<file path="src/rtl/nibble_pack_fifo.sv">
// Packs pairs of 4-bit nibbles into bytes and queues them in a small
// first-word-fall-through FIFO drained through a valid/ready port.
module nibble_pack_fifo #(
  parameter int DEPTH     = 4,
  parameter bit LOW_FIRST = 1'b1
) (
  input  logic                         clk,
  input  logic                         reset,
  input  logic                         enable,
  input  logic [3:0]                   data_in,
  input  logic                         flush,
  input  logic                         out_ready,
  output logic                         out_valid,
  output logic [7:0]                   data_out,
  output logic [$clog2(DEPTH+1)-1:0]   count,
  output logic                         half_pending,
  output logic                         overflow
);

  localparam int CW = $clog2(DEPTH + 1);
  localparam int AW = $clog2(DEPTH);
  localparam logic [CW-1:0] FULL_CNT = CW'(DEPTH);

  logic [7:0]    mem_q [DEPTH];
  logic [AW-1:0] wr_ptr_q, wr_ptr_d;
  logic [AW-1:0] rd_ptr_q, rd_ptr_d;
  logic [CW-1:0] count_q, count_d;
  logic [3:0]    held_q, held_d;
  logic          half_q, half_d;
  logic          ovf_q, ovf_d;
  logic [7:0]    last_q, last_d;

  logic          push, pop, full, push_ok;
  logic [7:0]    push_byte;

  // Handshake: a byte transfers on a rising edge where out_valid and
  // out_ready are both 1; out_valid never depends on out_ready.
  assign full      = (count_q == FULL_CNT);
  assign pop       = (count_q != '0) && out_ready;
  assign push_ok   = push && (!full || pop);

  always_comb begin
    held_d    = held_q;
    half_d    = half_q;
    push      = 1'b0;
    push_byte = 8'h00;
    if (enable) begin
      if (!half_q) begin
        held_d = data_in;
        half_d = 1'b1;
      end else begin
        push      = 1'b1;
        push_byte = LOW_FIRST ? {data_in, held_q} : {held_q, data_in};
        half_d    = 1'b0;
      end
    end else if (flush && half_q) begin
      push      = 1'b1;
      push_byte = LOW_FIRST ? {4'h0, held_q} : {held_q, 4'h0};
      half_d    = 1'b0;
    end
  end

  always_comb begin
    wr_ptr_d = wr_ptr_q;
    rd_ptr_d = rd_ptr_q;
    count_d  = count_q;
    ovf_d    = ovf_q;
    last_d   = last_q;
    if (push_ok) wr_ptr_d = wr_ptr_q + 1'b1;
    if (pop) begin
      rd_ptr_d = rd_ptr_q + 1'b1;
      last_d   = mem_q[rd_ptr_q];
    end
    if (push_ok && !pop)      count_d = count_q + 1'b1;
    else if (!push_ok && pop) count_d = count_q - 1'b1;
    if (push && !push_ok) ovf_d = 1'b1;
  end

  always_ff @(posedge clk or posedge reset) begin
    if (reset) begin
      wr_ptr_q <= '0;
      rd_ptr_q <= '0;
      count_q  <= '0;
      held_q   <= 4'h0;
      half_q   <= 1'b0;
      ovf_q    <= 1'b0;
      last_q   <= 8'h00;
    end else begin
      wr_ptr_q <= wr_ptr_d;
      rd_ptr_q <= rd_ptr_d;
      count_q  <= count_d;
      held_q   <= held_d;
      half_q   <= half_d;
      ovf_q    <= ovf_d;
      last_q   <= last_d;
    end
  end

  // Storage needs no reset: count gates every read of it.
  always_ff @(posedge clk) begin
    if (push_ok) mem_q[wr_ptr_q] <= push_byte;
  end

  // When empty, show the most recently consumed byte (0 after reset).
  assign data_out     = (count_q != '0) ? mem_q[rd_ptr_q] : last_q;
  assign out_valid    = (count_q != '0);
  assign count        = count_q;
  assign half_pending = half_q;
  assign overflow     = ovf_q;

endmodule
</file>
<file path="config.mk">
export PLATFORM = ihp-sg13g2
export DESIGN_NAME = nibble_pack_fifo
export DESIGN_NICKNAME = d
export VERILOG_FILES = /design/src/rtl/nibble_pack_fifo.sv
export SDC_FILE = /design/constraint.sdc
export NUM_CORES = 1
export LEC_CHECK = 0
export ABC_AREA = 0
export BUFFER_PORTS_ARGS = -buffer_cell sg13g2_buf_2
export CAP_MARGIN = 20
export CORE_ASPECT_RATIO = 1.4
export CORE_MARGIN = 35
export CORE_UTILIZATION = 46
export DETAILED_ROUTE_END_ITERATION = 10
export PLACE_DENSITY = 0.71
export SETUP_SLACK_MARGIN = 0.1
export SLEW_MARGIN = 10
export SYNTH_ARGS = -nofsm -noshare
export SYNTH_HDL_FRONTEND = slang
export SYNTH_SLANG_ARGS = --single-unit
</file>
<file path="constraint.sdc">
create_clock -name clk -period 1.7 [get_ports clk]
set_input_delay 0.255 -clock clk [delete_from_list [all_inputs] [get_ports clk]]
set_output_delay 0.255 -clock clk [all_outputs]
set_load 0.01 [all_outputs]
</file>
==> reports/summary.txt <==
Root buffer cell: buf_4
Worst skew pair latency: 0.23 ns
Metal4 wire len: 43 um
DR vias: 1399
Slowest-stage cell, CP: dfrbpq_1
Tcrit/Tclk final: 86.16%
Hold Path Class: in2reg
Clock share of power: 10.5%
Startpoint type of the worst setup path: flop
Row count: 29
Comb power frac: 29.1%
Total I/O pin count: 23
Crit-path most repeated cell: buf_2
Highest routed layer: Metal4
DP HPWL: 5190 um
Max-Cap Viols: 0
Clock Path Buffers: 2
Core Util, Final: 54.75%
Max-fanout violation count: 0
RSZ-0062 raised after global routing: no
Max Slew Vio Count: 0
Least-Margin Pin Slew: 0.5789 ns
Pint: 3.397 mW
Unique masters post-synth: 25
GR Overflow Total: 0
Total wire length: 6672 um
Reg power frac: 60.4%
Sequential Area: 2596 um2
Clock Sink Count: 53
Syn. warnings: 1
DRT iter0 DRCs: 40
Area leader, netlist: dfrbpq_1
WS Path Type: reg2out
Maximum VDD drop: 4.097 mV
ANT nets after route: 0
Antenna Cells: 0
Die W: 152.9 um
Net Sw Power: 932.1 uW
Crit-path cells: nor3_2 -> buf_1 -> buf_2 -> mux2_1 -> buf_2
Worst Path Arrival: 1.21 ns
CP Data Required Time: 1.44 ns
Multi-input logic area: 1675 um2
PwrDens: 873.6 nW/um2
Core area: 9050 um2
N_taps: 0
CTS clk-pin slew, worst paths: 0.05 ns
Crit end category: primary output
Pleak: 282.2 nW
Synth top cells by count: 53 x dfrbpq_1, 53 x mux2_1, 8 x mux4_1, 6 x and2_1, 6 x buf_4
Sequential share of the synthesized area: 58.65%
Metal2 wire length: 3352 um
Initial antenna violation count: 0
Critical path fanouts, max: 8
DRT Pass-1 Iters: 4
Status: completed
H-tree depth: 3
Maximum clock frequency: 682.8 MHz
First-pass GRT wire length: 10660 um
Post-Route Skew: 0.003098 ns
Nets: 240
Metal3 wire len: 3276 um
Top cell type's share of synthesized area: 58.65%
Gate Count Post-Synth: 167
Fill count: 490
PortBufs: 22
Share of layout cells above drive strength 1: 15.09%
GPL Wtd Cong: 0.5241
Worst slew margin: 76.91%
Final TNS setup: 0 ns
Syn Area/Cell: 26.51 um2
Final hold vios: 0
Vias in the first global route: 1570
Die Ht: 186.1 um
Post-Syn Area: 4427 um2
Largest net degree at the start of global routing: 9
Main synth FF type: dfrbpq_1
DR vias/cell: 6.030
Drt drc: 0
Initial cell density of the core: 48.92%
Total Die Area: 28450 um2
Register bit total from synthesis: 53
Synth area leaders: dfrbpq_1 59%, mux2_1 22%, mux4_1 6.9%
Tot GR Track Use: 3.408%
Net Sw Frac: 21.53%
Inserted Clock Buffers: 9
Fin crit period: 1.465 ns
CTS tree: built
Final setup vio count: 0
CP peak stage delay: 0.25 ns
Layout area overhead: 11.93%
Cts hold-fix bufs: 0
Routed len/inst: 28.76 um
-- flip-flops by register name (all words and copies together), names as in the netlist --
signal and cells:
wr_ptr_q 2, count 3, mem_q 32, last_q 8
rd_ptr_q 2, half_pending 1, overflow 1, held_q 4
-- power by group through the flow --
stage	Clock, mW	Sequential (mW)	Combinational (mW)
global route	0.513	2.66	1.39
global placement	0	2.64	1.27
detailed placement	0	2.64	1.29
CTS	0.473	2.62	1.29
finish	0.456	2.61	1.26
floorplan	0	2.54	1.01
-- timing repair --
| item | 4_1_cts | 5_1_grt |
|---|---|---|
| setup buffers | 0 | 0 |
| setup endpoints to repair | 0 | 4 |
| gates resized for setup | 0 | 1 |
-- layer usage --
metal   vias up  track usage (%)
Metal2      640            7.813
Metal3       11            5.990
Metal5        -                0
Metal1      748                -
Metal4        0                0
-- critical path: cells and delay by family, from the launching register on --
kind,cells,cell delay [ns]
buf+inv,3,0.44
flops,1,0.25
mux,1,0.19
simple gates,1,0.10
-- cell type report --
cell class | count | share of cell area, %
flip-flops and latches | 53 | 52.40
multi-input cells | 100 | 33.80
repair buffers | 31 | 5.712
tie cells | 32 | 4.687
clock buffers | 9 | 2.636
inverters | 4 | 0.4394
clock inverters | 3 | 0.3295
-- cells by family after synthesis --
| family | count (synthesis) | share of synthesized area, % |
|---|---|---|
| other cells | 1 | 0.1639 |
| simple gates | 27 | 5.820 |
| compound gates | 7 | 1.762 |
| mux | 61 | 28.61 |
| buf+inv | 13 | 3.361 |
| xor+xnor | 5 | 1.639 |
| flops | 53 | 58.65 |
-- layout by cell type, fill, tap and decap left out, drive strengths merged --
cell type,count
nand2b,3
buf,40
nand3,4
and2,6
o21ai,2
tiehi,32
nor3,3
mux2,53
nand3b,3
nand2,2
nor2b,2
a21o,1
nor2,3
a21oi,3
xnor2,5
a221oi,1
and3,1
inv,7
mux4,8
dfrbpq,53
-- path summary, 6_finish.rpt --
| check | depth (start not counted) | start | end | slack (ns) |
|---|---|---|---|---|
| min in group asynchronous | 2 | reset | last_q[1]$_DFFE_PP0P_ | 0.35 |
| max in group asynchronous | 3 | reset | held_q[0]$_DFFE_PP0P_ | 1.03 |
| setup reg to reg | 4 | count[1]$_DFFE_PP0P_ | mem_q[1][0]$_DFFE_PP_ | 0.30 |
| hold reg to reg | 1 | overflow$_DFFE_PP0P_ | overflow$_DFFE_PP0P_ | 0.28 |
| hold / removal | 2 | data_in[1] | held_q[1]$_DFFE_PP0P_ | 0.22 |
| setup / recovery | 5 | count[1]$_DFFE_PP0P_ | data_out[6] | 0.24 |
-- metrics by stage --
stage	hold slack, ns	power [mW]	instance area (um2)	setup WS [ns]	instances
detailed placement	0.2746	3.933	4806	0.1898	220
floorplan	0.2856	3.556	4652	0.6898	198
global placement	0.2752	3.913	4806	0.1627	220
CTS	0.2099	4.388	4953	0.1529	232
global route	0.1937	4.560	4955	0.1002	232
finish	0.2214	4.329	4955	0.2354	232
Power figures use the tool's default switching activity.
